## config.mk

```make
export PLATFORM = ihp-sg13g2
export DESIGN_NAME = wb_mem_tester_flat
export DESIGN_NICKNAME = d
export VERILOG_FILES = /design/src/rtl/wb_mem_tester_pkg.sv /design/src/rtl/wb_mem_tester_if.sv /design/src/rtl/wb_mem_tester_lfsr.sv /design/src/rtl/wb_mem_tester.sv /design/src/flat_wrapper.sv
export SDC_FILE = /design/constraint.sdc
export NUM_CORES = 1
export LEC_CHECK = 0
export BUFFER_PORTS_ARGS = -buffer_cell sg13g2_buf_4
export CELL_PAD_IN_SITES_DETAIL_PLACEMENT = 1
export CELL_PAD_IN_SITES_GLOBAL_PLACEMENT = 2
export CORE_MARGIN = 35
export CORE_UTILIZATION = 33
export DETAILED_ROUTE_END_ITERATION = 7
export PLACE_DENSITY_LB_ADDON = 0.1
export SLEW_MARGIN = 25
export SYNTH_ARGS = -nofsm -noshare
export SYNTH_HDL_FRONTEND = slang
export SYNTH_SLANG_ARGS = --single-unit
export TNS_END_PERCENT = 5
```

## constraint.sdc

```tcl
create_clock -name clk_i -period 1.6 [get_ports clk_i]
set_input_delay 0.32 -clock clk_i [delete_from_list [all_inputs] [get_ports clk_i]]
set_output_delay 0.32 -clock clk_i [all_outputs]
set_load 0.05 [all_outputs]
```

## src/rtl/wb_mem_tester_pkg.sv

```systemverilog
// Shared types and helpers for the Wishbone memory tester.
// Latency: none (declarations only).
// Backpressure: n/a.
// Contents: FSM state encoding, LFSR mask, error counter width, LFSR step.
package wb_mem_tester_pkg;

   typedef enum logic [2:0] {
      ST_IDLE   = 3'd0,
      ST_WR_REQ = 3'd1,
      ST_WR_GAP = 3'd2,
      ST_RD_REQ = 3'd3,
      ST_RD_GAP = 3'd4,
      ST_DONE   = 3'd5
   } state_t;

   localparam logic [31:0] LFSR_MASK = 32'h8020_0003;
   localparam int          ERR_CNT_W = 16;

   // Galois LFSR step: shift right, fold the mask in when the bit shifted out is 1.
   function automatic logic [31:0] lfsr_next(input logic [31:0] x);
      return x[0] ? ((x >> 1) ^ LFSR_MASK) : (x >> 1);
   endfunction

endpackage

```

## src/rtl/wb_mem_tester_if.sv

```systemverilog
// Wishbone B3 classic bus bundle between the tester (master) and a target (slave).
// Latency: none (wires only).
// Backpressure: the target stretches a cycle by withholding wb_ack_i / wb_err_i.
// Signals: cyc/stb/we/adr/dat_o/sel from master; ack/err/dat_i from slave.
interface wb_mem_tester_if;
   logic        wb_cyc_o;
   logic        wb_stb_o;
   logic        wb_we_o;
   logic [31:0] wb_adr_o;
   logic [31:0] wb_dat_o;
   logic [3:0]  wb_sel_o;
   logic        wb_ack_i;
   logic        wb_err_i;
   logic [31:0] wb_dat_i;

   modport master (
      output wb_cyc_o, wb_stb_o, wb_we_o, wb_adr_o, wb_dat_o, wb_sel_o,
      input  wb_ack_i, wb_err_i, wb_dat_i
   );

   modport slave (
      input  wb_cyc_o, wb_stb_o, wb_we_o, wb_adr_o, wb_dat_o, wb_sel_o,
      output wb_ack_i, wb_err_i, wb_dat_i
   );
endinterface

```

## src/rtl/wb_mem_tester_lfsr.sv

```systemverilog
// Pattern generator register: loads a seed or advances one Galois LFSR step.
// Latency: q reflects load/adv one clock after they are sampled.
// Backpressure: holds its value whenever neither load nor adv is asserted.
// Ports: clk_i, rst_ni, load (priority over adv), adv, seed[31:0] -> q[31:0].
module wb_mem_tester_lfsr
   import wb_mem_tester_pkg::*;
#(
   parameter logic [31:0] RST_VAL = 32'hACE1_2345
) (
   input  logic        clk_i,
   input  logic        rst_ni,
   input  logic        load,
   input  logic        adv,
   input  logic [31:0] seed,
   output logic [31:0] q
);

   always_ff @(posedge clk_i or negedge rst_ni) begin
      if (!rst_ni)   q <= RST_VAL;
      else if (load) q <= seed;
      else if (adv)  q <= lfsr_next(q);
   end

endmodule

```

## src/rtl/wb_mem_tester.sv

```systemverilog
// Wishbone self-test initiator: writes an LFSR pattern over a word range, reads it back, compares.
// Latency: bus request one cycle after start; 2 cycles per zero-wait access plus a one-cycle gap.
// Backpressure: each request is held stable until the target returns ack or err.
// Ports: clk_i, rst_ni, start_i; status busy/done/pass/timeout, err_count, first_err_*; wb (master).
// Optional: WB_MEM_TESTER_TIMEOUT_EN adds an ack watchdog of TIMEOUT_CYCLES cycles per request.
module wb_mem_tester
   import wb_mem_tester_pkg::*;
#(
   parameter logic [31:0] ADDR_BASE      = 32'h0000_0000,
   parameter int          WORDS          = 1024,
   parameter logic [31:0] LFSR_SEED      = 32'hACE1_2345,
   parameter int          TIMEOUT_CYCLES = 1023
) (
   input  logic                 clk_i,
   input  logic                 rst_ni,
   input  logic                 start_i,
   output logic                 busy_o,
   output logic                 done_o,
   output logic                 pass_o,
   output logic                 timeout_o,
   output logic [ERR_CNT_W-1:0] err_count_o,
   output logic [31:0]          first_err_adr_o,
   output logic [31:0]          first_err_exp_o,
   output logic [31:0]          first_err_got_o,
   wb_mem_tester_if.master      wb
);

   if (WORDS < 1 || WORDS > 65535) begin : g_bad_words
      $error("wb_mem_tester: WORDS must be in 1..65535");
   end
   if (ADDR_BASE[1:0] != 2'b00) begin : g_bad_base
      $error("wb_mem_tester: ADDR_BASE must be 4-byte aligned");
   end
   if (TIMEOUT_CYCLES < 1 || TIMEOUT_CYCLES > 65535) begin : g_bad_tmo
      $error("wb_mem_tester: TIMEOUT_CYCLES must be in 1..65535");
   end

   localparam logic [15:0] LAST_IDX = 16'(WORDS - 1);

   state_t                state, state_n;
   logic [15:0]           idx, idx_n;
   logic [31:0]           adr_q, adr_n;
   logic [ERR_CNT_W-1:0]  err_cnt, cnt_n;
   logic [31:0]           fadr_n, fexp_n, fgot_n;
   logic                  timeout_q, timeout_n;
   logic                  cyc_q, we_q, busy_q, done_q, pass_q;
   logic [3:0]            sel_q;
   logic                  lfsr_load, lfsr_adv;
   logic [31:0]           lfsr_q;
   logic                  resp, last, mism, req_n, pass_n;
   logic [31:0]           got_v;
`ifdef WB_MEM_TESTER_TIMEOUT_EN
   localparam logic [15:0] TMO_LAST = 16'(TIMEOUT_CYCLES - 1);
   logic [15:0]           tmo_cnt, tmo_n;
`endif

   wb_mem_tester_lfsr #(.RST_VAL(LFSR_SEED)) u_lfsr (
      .clk_i (clk_i),
      .rst_ni(rst_ni),
      .load  (lfsr_load),
      .adv   (lfsr_adv),
      .seed  (LFSR_SEED),
      .q     (lfsr_q)
   );

   always_comb begin
      state_n   = state;
      idx_n     = idx;
      adr_n     = adr_q;
      cnt_n     = err_cnt;
      fadr_n    = first_err_adr_o;
      fexp_n    = first_err_exp_o;
      fgot_n    = first_err_got_o;
      timeout_n = timeout_q;
      lfsr_load = 1'b0;
      lfsr_adv  = 1'b0;
      mism      = 1'b0;
      got_v     = '0;
      // err wins over ack when both arrive together; either one ends the access.
      resp      = wb.wb_ack_i | wb.wb_err_i;
      last      = (idx == LAST_IDX);

      case (state)
         ST_IDLE, ST_DONE: begin
            if (start_i) begin
               state_n   = ST_WR_REQ;
               idx_n     = '0;
               adr_n     = ADDR_BASE;
               cnt_n     = '0;
               fadr_n    = '0;
               fexp_n    = '0;
               fgot_n    = '0;
               timeout_n = 1'b0;
               lfsr_load = 1'b1;
            end
         end
         ST_WR_REQ: begin
            if (resp) begin
               mism     = wb.wb_err_i;
               lfsr_adv = 1'b1;
               if (last) begin
                  // Rewind pattern and address so the read pass regenerates the same sequence.
                  idx_n     = '0;
                  adr_n     = ADDR_BASE;
                  lfsr_load = 1'b1;
                  state_n   = ST_RD_GAP;
               end else begin
                  idx_n   = idx + 16'd1;
                  adr_n   = adr_q + 32'd4;
                  state_n = ST_WR_GAP;
               end
            end
         end
         ST_WR_GAP: state_n = ST_WR_REQ;
         ST_RD_GAP: state_n = ST_RD_REQ;
         ST_RD_REQ: begin
            if (resp) begin
               mism     = wb.wb_err_i | (wb.wb_dat_i != lfsr_q);
               got_v    = wb.wb_dat_i;
               lfsr_adv = 1'b1;
               if (last) begin
                  state_n = ST_DONE;
               end else begin
                  idx_n   = idx + 16'd1;
                  adr_n   = adr_q + 32'd4;
                  state_n = ST_RD_GAP;
               end
            end
         end
         default: state_n = ST_IDLE;
      endcase

      if (mism) begin
         if (err_cnt == '0) begin
            fadr_n = adr_q;
            fexp_n = lfsr_q;
            fgot_n = got_v;
         end
         if (err_cnt != '1) cnt_n = err_cnt + 1'b1;
      end

`ifdef WB_MEM_TESTER_TIMEOUT_EN
      // Counter is zero outside REQ, so every REQ entry starts counting from 0.
      tmo_n = '0;
      if ((state == ST_WR_REQ || state == ST_RD_REQ) && !resp) begin
         tmo_n = tmo_cnt + 16'd1;
         if (tmo_cnt == TMO_LAST) begin
            state_n   = ST_DONE;
            timeout_n = 1'b1;
         end
      end
`endif

      req_n  = (state_n == ST_WR_REQ) || (state_n == ST_RD_REQ);
      pass_n = (state_n == ST_DONE) && (cnt_n == '0) && !timeout_n;
   end

   always_ff @(posedge clk_i or negedge rst_ni) begin
      if (!rst_ni) begin
         state           <= ST_IDLE;
         idx             <= '0;
         adr_q           <= '0;
         err_cnt         <= '0;
         first_err_adr_o <= '0;
         first_err_exp_o <= '0;
         first_err_got_o <= '0;
         timeout_q       <= 1'b0;
         cyc_q           <= 1'b0;
         we_q            <= 1'b0;
         sel_q           <= '0;
         busy_q          <= 1'b0;
         done_q          <= 1'b0;
         pass_q          <= 1'b0;
      end else begin
         state           <= state_n;
         idx             <= idx_n;
         adr_q           <= adr_n;
         err_cnt         <= cnt_n;
         first_err_adr_o <= fadr_n;
         first_err_exp_o <= fexp_n;
         first_err_got_o <= fgot_n;
         timeout_q       <= timeout_n;
         cyc_q           <= req_n;
         we_q            <= (state_n == ST_WR_REQ);
         sel_q           <= req_n ? 4'hF : 4'h0;
         busy_q          <= (state_n != ST_IDLE) && (state_n != ST_DONE);
         done_q          <= (state_n == ST_DONE);
         pass_q          <= pass_n;
      end
   end

`ifdef WB_MEM_TESTER_TIMEOUT_EN
   always_ff @(posedge clk_i or negedge rst_ni) begin
      if (!rst_ni) tmo_cnt <= '0;
      else         tmo_cnt <= tmo_n;
   end
`endif

   assign busy_o      = busy_q;
   assign done_o      = done_q;
   assign pass_o      = pass_q;
   assign timeout_o   = timeout_q;
   assign err_count_o = err_cnt;

   assign wb.wb_cyc_o = cyc_q;
   assign wb.wb_stb_o = cyc_q;
   assign wb.wb_we_o  = we_q;
   assign wb.wb_sel_o = sel_q;
   assign wb.wb_adr_o = adr_q;
   // The LFSR resets to the seed, so gate it to keep write data at 0 outside writes.
   assign wb.wb_dat_o = we_q ? lfsr_q : 32'h0;

endmodule
```

## src/flat_wrapper.sv

```systemverilog
// flat-port wrapper written by rule: the top's interface ports become plain ports
module wb_mem_tester_flat import wb_mem_tester_pkg::*;
#(
   parameter logic [31:0] ADDR_BASE      = 32'h0000_0000,
   parameter int          WORDS          = 1024,
   parameter logic [31:0] LFSR_SEED      = 32'hACE1_2345,
   parameter int          TIMEOUT_CYCLES = 1023
)
  (clk_i, rst_ni, start_i, busy_o, done_o, pass_o, timeout_o, err_count_o, first_err_adr_o, first_err_exp_o, first_err_got_o, wb_wb_cyc_o, wb_wb_stb_o, wb_wb_we_o, wb_wb_adr_o, wb_wb_dat_o, wb_wb_sel_o, wb_wb_ack_i, wb_wb_err_i, wb_wb_dat_i);
  wb_mem_tester_if wb_i ();
  input  logic clk_i;
  input  logic rst_ni;
  input  logic start_i;
  output logic busy_o;
  output logic done_o;
  output logic pass_o;
  output logic timeout_o;
  output logic [ERR_CNT_W-1:0] err_count_o;
  output logic [31:0] first_err_adr_o;
  output logic [31:0] first_err_exp_o;
  output logic [31:0] first_err_got_o;
  output wire logic [$bits(wb_i.wb_cyc_o)-1:0] wb_wb_cyc_o;
  output wire logic [$bits(wb_i.wb_stb_o)-1:0] wb_wb_stb_o;
  output wire logic [$bits(wb_i.wb_we_o)-1:0] wb_wb_we_o;
  output wire logic [$bits(wb_i.wb_adr_o)-1:0] wb_wb_adr_o;
  output wire logic [$bits(wb_i.wb_dat_o)-1:0] wb_wb_dat_o;
  output wire logic [$bits(wb_i.wb_sel_o)-1:0] wb_wb_sel_o;
  input wire logic [$bits(wb_i.wb_ack_i)-1:0] wb_wb_ack_i;
  input wire logic [$bits(wb_i.wb_err_i)-1:0] wb_wb_err_i;
  input wire logic [$bits(wb_i.wb_dat_i)-1:0] wb_wb_dat_i;
  assign wb_wb_cyc_o = wb_i.wb_cyc_o;
  assign wb_wb_stb_o = wb_i.wb_stb_o;
  assign wb_wb_we_o = wb_i.wb_we_o;
  assign wb_wb_adr_o = wb_i.wb_adr_o;
  assign wb_wb_dat_o = wb_i.wb_dat_o;
  assign wb_wb_sel_o = wb_i.wb_sel_o;
  assign wb_i.wb_ack_i = wb_wb_ack_i;
  assign wb_i.wb_err_i = wb_wb_err_i;
  assign wb_i.wb_dat_i = wb_wb_dat_i;
  wb_mem_tester #(.ADDR_BASE(ADDR_BASE), .WORDS(WORDS), .LFSR_SEED(LFSR_SEED), .TIMEOUT_CYCLES(TIMEOUT_CYCLES)) u_core (.clk_i(clk_i), .rst_ni(rst_ni), .start_i(start_i), .busy_o(busy_o), .done_o(done_o), .pass_o(pass_o), .timeout_o(timeout_o), .err_count_o(err_count_o), .first_err_adr_o(first_err_adr_o), .first_err_exp_o(first_err_exp_o), .first_err_got_o(first_err_got_o), .wb(wb_i));
endmodule
```

==> results.md, run 1 <==
* Run status: complete, but fails checks
* Failing checks: max-fanout violations, negative setup slack
* Io pins at 224
* Prevailing post-synth register cell: dfrbpq_1
* Final setup fails at 106
* Post-synthesis sequential area ratio at 53.0%
* Setup WS post-layout at -0.223 ns
* R2r setup slk at -0.22 ns
* Metal3 Wirelength at 25,700 um
* Worst-margin pin slew at 0.340 ns
* Layout Nets at 1,668
* Avg Synthesized Cell Area at around 17 um2
* Clock latency on the worst-skew pair at 0.38 ns
* FMAX at 549 MHz
* Ys Warns at 1
* DPL Wire Length at 46,800 um
* Post-synthesis cell area at 18,400 um2
* Hold endpoint: u_core.first_err_got_o[17]$_DFF_PN0_
* Pwr/cell area at 816 nW/um2
* DR vias at approximately 9.7k
* Antenna-violating nets left at 0
* Clock slew at reported path FFs at 0.04 ns
* Share of layout cells above drive strength 1 at 25.4%
* CP arrival at 2.06 ns
* Min-delay src: wb_wb_dat_i[17]
* Post-Route WL at ~57,000 um
* Max VDD drop at 26.1 mV
* Synthesis-stage register bit count at 199
* Relative slew margins at 86.5%
* Startpoint types: flop
* Largest net degree at the start of global routing at 17
* Pre-antenna DRT Iters at 4
* Routed Metal2 length at 30,700 um
* Hold Vio Cnt, Final at 0
* Fin. max-slew vios at 0
* Worst Setup Path Type: flop to flop
* Area growth, synth to finish at 40.9%
* Final routed DRC violation total at 0
* Initial core utilization at 33.8%
* R2R depth at 10
* Starting DRT DRC Count at ~360
* FF-to-FF End: u_core.pass_o$_DFF_PN0_
* Total grt overflow at 0
* Critical-path maximum fanout at 5
* Clk buf depth at 3
* Metal4 wire len at between 500 and 600 um
* Max-fanout violation count at 1
* Global-route wire length before repair at 82,100 um
* GPL Wtd Cong at 0.566
* H-tree lvl count at 5
* Fin crit share at 114%
* Sink Count at 199
* Initial antenna violation count at 0
* Final Skew at 0.0125 ns
* Reg2reg start: u_core.u_lfsr.q[31]$_DFFE_PN1P_
* Root Driver: buf_8
* CTS buffer count at 49
* Placed Area at 23,600 um2
* IO buf count at between 200 and 250
* Gr usage total at under 10%
* Core Box Area at 54,300 um2
* P_leak at 1830 nW
* Die ar. at between 90,000 and 100,000 um2
* CP required at ~1.8 ns
* Die width at between 300 and 400 um
* # rows at slightly above 60
* Setup crit end kind: flop
* Ant. Diodes at 0
* Unrepaired setup endpoints after global routing: true
* Worst hold margin at 0.122 ns
* Setup TNS at -17.27 ns
* CTS tree: built
* Maxcap violations at 0
* Final Cell Area at 25,900 um2
* Worst hold stages at 3
* Worst hold path class: primary input to flop
* Post-Synthesis Cells at 1,105
* Final Critical Period at 1.82 ns
* Top sig layer: Metal4
* Final core area utilization at between 40 and 50%
* Yosys cell types at 37
* Die Span Y at 306 um
* Drt wl/cell at 34.8 um
* Via-to-Cell Ratio at 5.90
* Tap cells at 0
* Vias in the first global route at 10.4k
## kinds of logic (layout without fill, tap and decap cells)
| logic type | after synthesis | after routing | synth area share (%) |
|---|---|---|---|
| other cells | 1 | 2 | 0.0395 |
| xor+xnor | 57 | 57 | 4.50 |
| buf+inv | 178 | 709 | 8.15 |
| flops | 199 | 199 | 53.0 |
| compound gates | 233 | 233 | 12.2 |
| mux | 2 | 2 | 0.197 |
| simple gates | 435 | 435 | 21.8 |
## worst max-delay path by stage
| stage | start | end | slack (ns) | depth (start not counted) |
|---|---|---|---|---|
| after floorplan | u_core.err_count_o[1]$_DFF_PN0_ | u_core.pass_o$_DFF_PN0_ | -0.02 | 11 |
| after global placement | wb_wb_dat_i[31] | u_core.pass_o$_DFF_PN0_ | -0.43 | 11 |
| after detailed placement | wb_wb_dat_i[31] | u_core.first_err_exp_o[8]$_DFF_PN0_ | -0.47 | 13 |
| after CTS | u_core.u_lfsr.q[30]$_DFFE_PN0P_ | u_core.first_err_exp_o[14]$_DFF_PN0_ | -0.15 | 12 |
| after global routing | u_core.u_lfsr.q[31]$_DFFE_PN1P_ | u_core.first_err_exp_o[22]$_DFF_PN0_ | -0.33 | 12 |
| final | u_core.u_lfsr.q[31]$_DFFE_PN1P_ | u_core.pass_o$_DFF_PN0_ | -0.22 | 10 |
## cells in the mapped netlist (all sizes together) (10+ instances only)
library cell | number | area share (%)
nor4 | 15 | 1.1
and3 | 10 | 0.69
xor2 | 17 | 1.3
a221oi | 11 | 0.87
a22oi | 17 | 1.0
buf | 101 | 5.9
a21o | 10 | 0.69
nor3 | 18 | 0.97
o21ai | 171 | 8.4
and4 | 19 | 1.5
nor2 | 60 | 2.5
a21oi | 24 | 1.2
nor2b | 17 | 0.84
xnor2 | 40 | 3.2
nand4 | 20 | 1.2
dfrbpq | 199 | 53
inv | 77 | 2.3
nand2 | 94 | 3.8
and2 | 35 | 1.7
nand3 | 122 | 6.0
## per-stage QoR
stage | cells | power, mW | worst slack [ns]
6_report | 1637 | 21.1 | -0.223
5_1_grt | 1637 | 22.1 | -0.330
4_1_cts | 1628 | 21.1 | -0.151
3_5_place_dp | 1561 | 16.1 | -0.474
3_3_place_gp | 1561 | 16.0 | -0.426
2_1_floorplan | 1106 | 12.7 | -0.0241
## power by group
part           total, mW  internal, mW  switching, mW
Sequential          8.56          8.14          0.421
Combinational       7.95          3.24           4.71
Clock               4.61          2.99           1.62
## worst max-delay path: stages, from the launching register on
cell and delay, ns:
dfrbpq_1 0.19, xor2_1 0.21, buf_1 0.12, nand4_1 0.11
nor4_2 0.22, a21o_1 0.17, nand2_2 0.09, buf_1 0.09
a21o_1 0.14, or4_1 0.23, nor4_2 0.12
## routing by layer
layer,up-vias,GRT usage [%]
Metal5,-,0
Metal4,0,0
Metal2,4583,18.8
Metal3,76,12.8
Metal1,4992,-
## layout make-up
| class | count | area (um2) |
|---|---|---|
| tie | 2 | 14.5 |
| fill | 3646 | 28400 |
| inverter | 77 | 419 |
| multi-input combinational | 727 | 7220 |
| clock inverter | 7 | 38.1 |
| clock buffer | 50 | 1510 |
| sequential | 199 | 9770 |
| timing repair buffer | 575 | 6920 |
## cells in the final DEF (no fill, tap or decap), types with 11 or more instances in the layout
| cell | netlist | final |
|---|---|---|
| buf_1 | 55 | 253 |
| buf_4 | 19 | 224 |
| dfrbpq_1 | 199 | 188 |
| o21ai_1 | 171 | 171 |
| nand3_1 | 122 | 122 |
| nand2_1 | 92 | 92 |
| inv_1 | 77 | 84 |
| buf_8 | 11 | 63 |
| buf_2 | 16 | 55 |
| nor2_1 | 55 | 51 |
| xnor2_1 | 40 | 40 |
| and2_1 | 35 | 34 |
| buf_16 | 0 | 30 |
| a21oi_1 | 22 | 20 |
| nand4_1 | 20 | 20 |
| and4_1 | 17 | 17 |
| a22oi_1 | 17 | 17 |
| xor2_1 | 17 | 17 |
| nor3_1 | 16 | 16 |
| nor2b_1 | 17 | 16 |
| a221oi_1 | 11 | 11 |
| dfrbpq_2 | 0 | 11 |
## what timing repair did
item | CTS | global route
pin swaps | 82 | 21
resized for setup | 40 | 26
hold buffers | 0 | 0
cloned | 0 | 0
setup endpoints to repair | 118 | 143
setup buffers | 10 | 9
## state kept, by name, summed over array words and instances (netlist names)
register	count
u_core.busy_o	1
u_core.timeout_o	1
u_core.first_err_exp_o	32
u_core.wb.wb_we_o	1
u_core.wb.wb_sel_o	1
u_core.idx	16
u_core.pass_o	1
u_core.first_err_got_o	32
u_core.u_lfsr.q	32
u_core.err_count_o	16
u_core.first_err_adr_o	32
u_core.state	3
u_core.wb.wb_adr_o	30
u_core.done_o	1
No activity file was read; power rests on OpenSTA's default activity.
==> run 2, diff against run 1 <==
--- a/config.mk
+++ b/config.mk
@@ -9,9 +9,10 @@
 export CELL_PAD_IN_SITES_DETAIL_PLACEMENT = 1
 export CELL_PAD_IN_SITES_GLOBAL_PLACEMENT = 2
 export CORE_MARGIN = 35
-export CORE_UTILIZATION = 33
+export CORE_UTILIZATION = 39
 export DETAILED_ROUTE_END_ITERATION = 7
 export PLACE_DENSITY_LB_ADDON = 0.1
+export RECOVER_POWER = 100
 export SLEW_MARGIN = 25
 export SYNTH_ARGS = -nofsm -noshare
 export SYNTH_HDL_FRONTEND = slang
==> constraint.sdc (replaced) <==
create_clock -name clk_i -period 2.2 [get_ports clk_i]
set_input_delay 0.44 -clock clk_i [delete_from_list [all_inputs] [get_ports clk_i]]
set_output_delay 0.44 -clock clk_i [all_outputs]
set_load 0.05 [all_outputs]
==> results.md, run 2 (synthesized netlist as in run 1, its figures left out) <==
* Worst Setup Path Type: flop to flop
* Clk buf depth at 3
* Setup crit end kind: flop
* Worst hold path class: primary input to flop
* Hold Vio Cnt, Final at 0
* Post-Route WL at 52,200 um
* Starting DRT DRC Count at 485
* Relative slew margins at 78.8%
* Final Critical Period at 2.06 ns
* Sink Count at 199
* CTS buffer count at 49
* Largest net degree at the start of global routing at 17
* Failing checks: max-fanout violations
* Vias in the first global route at 9,617
* IO buf count at between 200 and 250
* Tap cells at 0
* FMAX at 485 MHz
* CP required at 2.44 ns
* Metal4 wire len at roughly 670 um
* GPL Wtd Cong at 0.564
* Via-to-Cell Ratio at 6.21
* Overall power at 13.9 mW
* Die width at about 290 um
* Final setup fails at 0
* # hold bufs at CTS at 0
* Clock latency on the worst-skew pair at 0.38 ns
* Worst-margin pin slew at about 0.53 ns
* Antenna-violating nets left at 0
* Gr usage total at 8.22%
* Io pins at 224
* # rows at 56
* Most frequent cells in the layout: buf_1, dfrbpq_1, o21ai_1, nand3_1, nand2_1
* Fin crit share at 93.8%
* Total grt overflow at 0
* Fin. max-slew vios at 0
* Core Box Area at 45,900 um2
* Worst hold stages at 3
* Metal3 Wirelength at 23,800 um
* R2R depth at 12
* Pre-antenna DRT Iters at 4
* Max VDD drop at 7.47 mV
* Die ar. at 82,400 um2
* Initial core utilization at about two fifths
* CP arrival at 2.30 ns
* Routed Metal2 length at between 20,000 and 30,000 um
* Share of layout cells above drive strength 1 at 8.52%
* Fillers at 3,170
* Final Skew at roughly 0.015 ns
* Setup TNS at 0 ns
* CTS tree: built
* Pwr/cell area at 625 nW/um2
* Layout Nets at roughly 1.5k
* Setup WS post-layout at 0.136 ns
* Maxcap violations at 0
* Startpoint types: flop
* Initial antenna violation count at 0
* P_leak at 1470 nW
* Max-fanout violation count at 1
* Postcts setup bufs at 0
* Critical-path maximum fanout at 8
* DPL Wire Length at 43,000 um
* Worst hold margin at 0.239 ns
* H-tree lvl count at 5
* Run status: complete, but fails checks
* Root Driver: buf_8
* Final routed DRC violation total at 0
* Global-route wire length before repair at 76,300 um
* Final core area utilization at about half
* Post-cts sizing count at 0
* Clock slew at reported path FFs at 0.03 ns
* Ant. Diodes at 0
* Area growth, synth to finish at 20.8%
* Unrepaired setup endpoints after global routing: false
* Drt wl/cell at 35.9 um
* Worst slack, placed at -0.0779 ns
* Leading cell type in the layout, fill and taps excluded: buf_1
* DR vias at 9,040
* Die Span Y at 287 um
## run 2: changes by cell type in the layout (fill, tap and decap cells not counted), sizes merged
| cell | change |
|---|---|
| buf | -182 |
## run 2: worst paths after layout
kind,from,end,slack [ns]
worst min register to register,u_core.first_err_adr_o[1]$_DFF_PN0_,u_core.first_err_adr_o[1]$_DFF_PN0_,0.28
min in group asynchronous,rst_ni,u_core.first_err_exp_o[31]$_DFF_PN0_,0.45
max in group asynchronous,rst_ni,u_core.wb.wb_adr_o[19]$_DFFE_PN0P_,0.96
worst max register to register,u_core.u_lfsr.q[31]$_DFFE_PN1P_,u_core.first_err_exp_o[23]$_DFF_PN0_,0.14
worst min-delay path,wb_wb_dat_i[21],u_core.first_err_got_o[21]$_DFF_PN0_,0.24
worst max-delay path,u_core.u_lfsr.q[31]$_DFFE_PN1P_,u_core.first_err_exp_o[23]$_DFF_PN0_,0.14
## run 2: layout make-up
| cell class | count | area (um2) | share of cell area, % |
|---|---|---|---|
| flip-flops and latches | 199 | 9750 | 43.9 |
| multi-input cells | 727 | 7110 | 32.0 |
| repair buffers | 394 | 3370 | 15.2 |
| clock buffers | 49 | 1500 | 6.77 |
| inverters | 77 | 419 | 1.89 |
| clock inverters | 7 | 38.1 | 0.172 |
| tie cells | 2 | 14.5 | 0.0654 |
## run 2: worst max-delay path: stages, from the launching register on
cell and delay, ns:
dfrbpq_1 0.25, xor2_1 0.27, nand4_1 0.15, nor4_1 0.19, buf_1 0.12, a21o_1 0.16
nand2_2 0.15, nand3b_1 0.11, buf_8 0.13, buf_8 0.09, buf_1 0.14, nand3_1 0.11
o21ai_1 0.06
## run 2: stage by stage
step,area [um2],instances
4_1_cts,23700,1455
2_1_floorplan,18400,1106
3_3_place_gp,22100,1399
6_report,22200,1455
5_1_grt,22200,1455
3_5_place_dp,22100,1399
## run 2: report_power, final
part | internal (mW) | switching, mW
logic | 1.22 | 3.04
clock network | 2.17 | 1.14
registers | 5.91 | 0.405
## run 2: routing by layer
layer | GRT usage, % | part of all wire, %
Metal2 | 20.1 | 53
Metal3 | 13.4 | 46
Metal4 | 0.0728 | 1.3
Metal5 | 0 | 0
==> run 3, diff against run 2 <==
--- a/config.mk
+++ b/config.mk
@@ -9,10 +9,11 @@
 export CELL_PAD_IN_SITES_DETAIL_PLACEMENT = 1
 export CELL_PAD_IN_SITES_GLOBAL_PLACEMENT = 2
 export CORE_MARGIN = 35
-export CORE_UTILIZATION = 39
+export CORE_UTILIZATION = 36
 export DETAILED_ROUTE_END_ITERATION = 7
 export PLACE_DENSITY_LB_ADDON = 0.1
 export RECOVER_POWER = 100
+export SKIP_CTS_REPAIR_TIMING = 1
 export SLEW_MARGIN = 25
 export SYNTH_ARGS = -nofsm -noshare
 export SYNTH_HDL_FRONTEND = slang
==> constraint.sdc (replaced) <==
create_clock -name clk_i -period 2.19 [get_ports clk_i]
set_input_delay 0.438 -clock clk_i [delete_from_list [all_inputs] [get_ports clk_i]]
set_output_delay 0.438 -clock clk_i [all_outputs]
set_load 0.05 [all_outputs]
==> results.md, run 3 (synthesized netlist as in run 1, its figures left out) <==
* Final routed DRC violation total at 0
* Maxcap violations at 0
* Fin. max-slew vios at 0
* Max VDD drop at 6.71 mV
* Io pins at roughly 220
* R2r setup slk at a little under 0.2 ns
* Clock slew at reported path FFs at 0.03 ns
* Fillers at 3,500
* Hold Vio Cnt, Final at 0
* Final setup fails at 0
* Final Skew at 0.00590 ns
* Tap cells at 0
* Sequential share of power at 45.5%
* Relative slew margins at 82.9%
* Initial antenna violation count at 0
* Worst slack, placed at -0.0247 ns
* Gr usage total at 7.76%
* Run status: complete, but fails checks
* Final Critical Period at 1.99 ns
* Pre-antenna DRT Iters at 6
* Critical-path maximum fanout at 5
* Share of layout cells above drive strength 1 at 8.02%
* Startpoint types: flop
* Worst-path cell chain: xnor2_1 > nand4_1 > nor4_1 > a21oi_1 > o21ai_1 > a221oi_1 > or4_1 > nor4_2
* Sw frac at around a third
* Antenna-violating nets left at 0
* Vias in the first global route at 9,591
* Multi-input gate area at about 7100 um2
* P_sw at 4.64 mW
* # rows at 59
* Worst Setup Path Type: flop to flop
* Ant. Diodes at 0
* Leading cell type in the layout, fill and taps excluded: buf_1
* Unrepaired setup endpoints after global routing: false
* Die ar. at 87,600 um2
* Core Box Area at 50,300 um2
* Worst-margin pin slew at between 0.4 and 0.5 ns
* Pwr/cell area at 629 nW/um2
* Clock network fraction of design power at 23.8%
* Root Driver: buf_8
* FMAX at 502 MHz
* Non-filler cells, final at about 1.5k
* Most frequent cells in the layout: buf_1, dfrbpq_1, o21ai_1, nand3_1, nand2_1
* Largest net degree at the start of global routing at 17
* Dpl cells at about 1.4k
* Slowest-stage cell, CP: nor4_1
* Fin crit share at 91.0%
* Die width at just under 300 um
* Setup WS post-layout at ~0.20 ns
* P_leak at 1740 nW
* Combinational power share at 30.7%
* Via-to-Cell Ratio at 6.27
* GPL Wtd Cong at 0.563
* DPL Wire Length at 43,400 um
* Die Span Y at between 200 and 300 um
* H-tree lvl count at 5
* DR vias at 9,150
* Clock latency on the worst-skew pair at 0.38 ns
* Post-Route WL at 53,200 um
* CTS tree: built
* Slowest Stage Delay on Critical Path at 0.31 ns
* Worst hold margin at 0.241 ns
* Initial core utilization at between 30% and 40%
* CP arrival at 2.23 ns
* Failing checks: max-fanout violations
* Layout Nets at 1,491
* CP required at 2.43 ns
* Total grt overflow at 0
* Worst hold path class: primary input to flop
* FF/Latch Area at 9750 um2
* Sink Count at 199
* Starting DRT DRC Count at about 470
* Clk buf depth at 3
* Setup TNS at 0 ns
* CTS buffer count at 49
* Max-fanout violation count at 1
* Setup crit end kind: flop
* Overall power at between 10 and 15 mW
* IO buf count at 221
* Area growth, synth to finish at 21.1%
* Global-route wire length before repair at 77,500 um
* Pint at 9.36 mW
* Drt wl/cell at ~36 um
## run 3: cell count changes in the layout (fill, tap and decap cells not counted), moves of 2 or more
| cell | previous run | this run |
|---|---|---|
| buf_1 | 334 | 341 |
| buf_2 | 9 | 5 |
| nand2_1 | 92 | 94 |
| nand2_2 | 2 | 0 |
## run 3: final timing paths
path / cells past startpoint / start / endpoint
setup / recovery: 8 / u_core.u_lfsr.q[28]$_DFFE_PN0P_ / u_core.pass_o$_DFF_PN0_
hold / removal: 3 / wb_wb_dat_i[29] / u_core.first_err_got_o[29]$_DFF_PN0_
setup reg to reg: 8 / u_core.u_lfsr.q[28]$_DFFE_PN0P_ / u_core.pass_o$_DFF_PN0_
hold reg to reg: 1 / u_core.first_err_adr_o[0]$_DFF_PN0_ / u_core.first_err_adr_o[0]$_DFF_PN0_
max in group asynchronous: 4 / rst_ni / u_core.first_err_exp_o[17]$_DFF_PN0_
min in group asynchronous: 2 / rst_ni / u_core.idx[5]$_DFFE_PN0P_
## run 3: worst max-delay path, delay by kind of cell, from the launching register on
family                    cells  cell delay [ns]
DFF                           1             0.27
AOI/OAI and AO/OA             3             0.63
xor gates and xnor gates      1             0.19
and+or+nand+nor               4             0.77
## run 3: area by class of cell
class                      instances  area share, %
sequential                       199           43.8
tie                                2         0.0652
timing repair buffer             398           15.5
clock buffer                      49           6.76
multi-input combinational        727           31.9
inverter                          77           1.88
clock inverter                     7          0.171
## run 3: power groups by stage
stage               logic, mW  clock network (mW)  registers (mW)
floorplan                2.37                   0            6.90
global placement         4.74                   0            6.46
detailed placement       4.79                   0            6.47
CTS                      4.81                3.39            6.43
global route             4.68                3.53            6.47
finish                   4.29                3.33            6.38
## run 3: metal layers
layer	track usage [%]	up-vias	wire, um
Metal2	19.0	4412	28200
Metal4	0	0	834
Metal3	12.7	111	24200
Metal5	0	-	0
Metal1	-	4627	-
## run 3: metrics by stage
stage,utilization (%),instance area [um2]
after floorplan,-,18400
after global placement,44.1,22200
after detailed placement,44.1,22200
after CTS,47.1,23700
after global routing,44.2,22300
final,44.2,22300
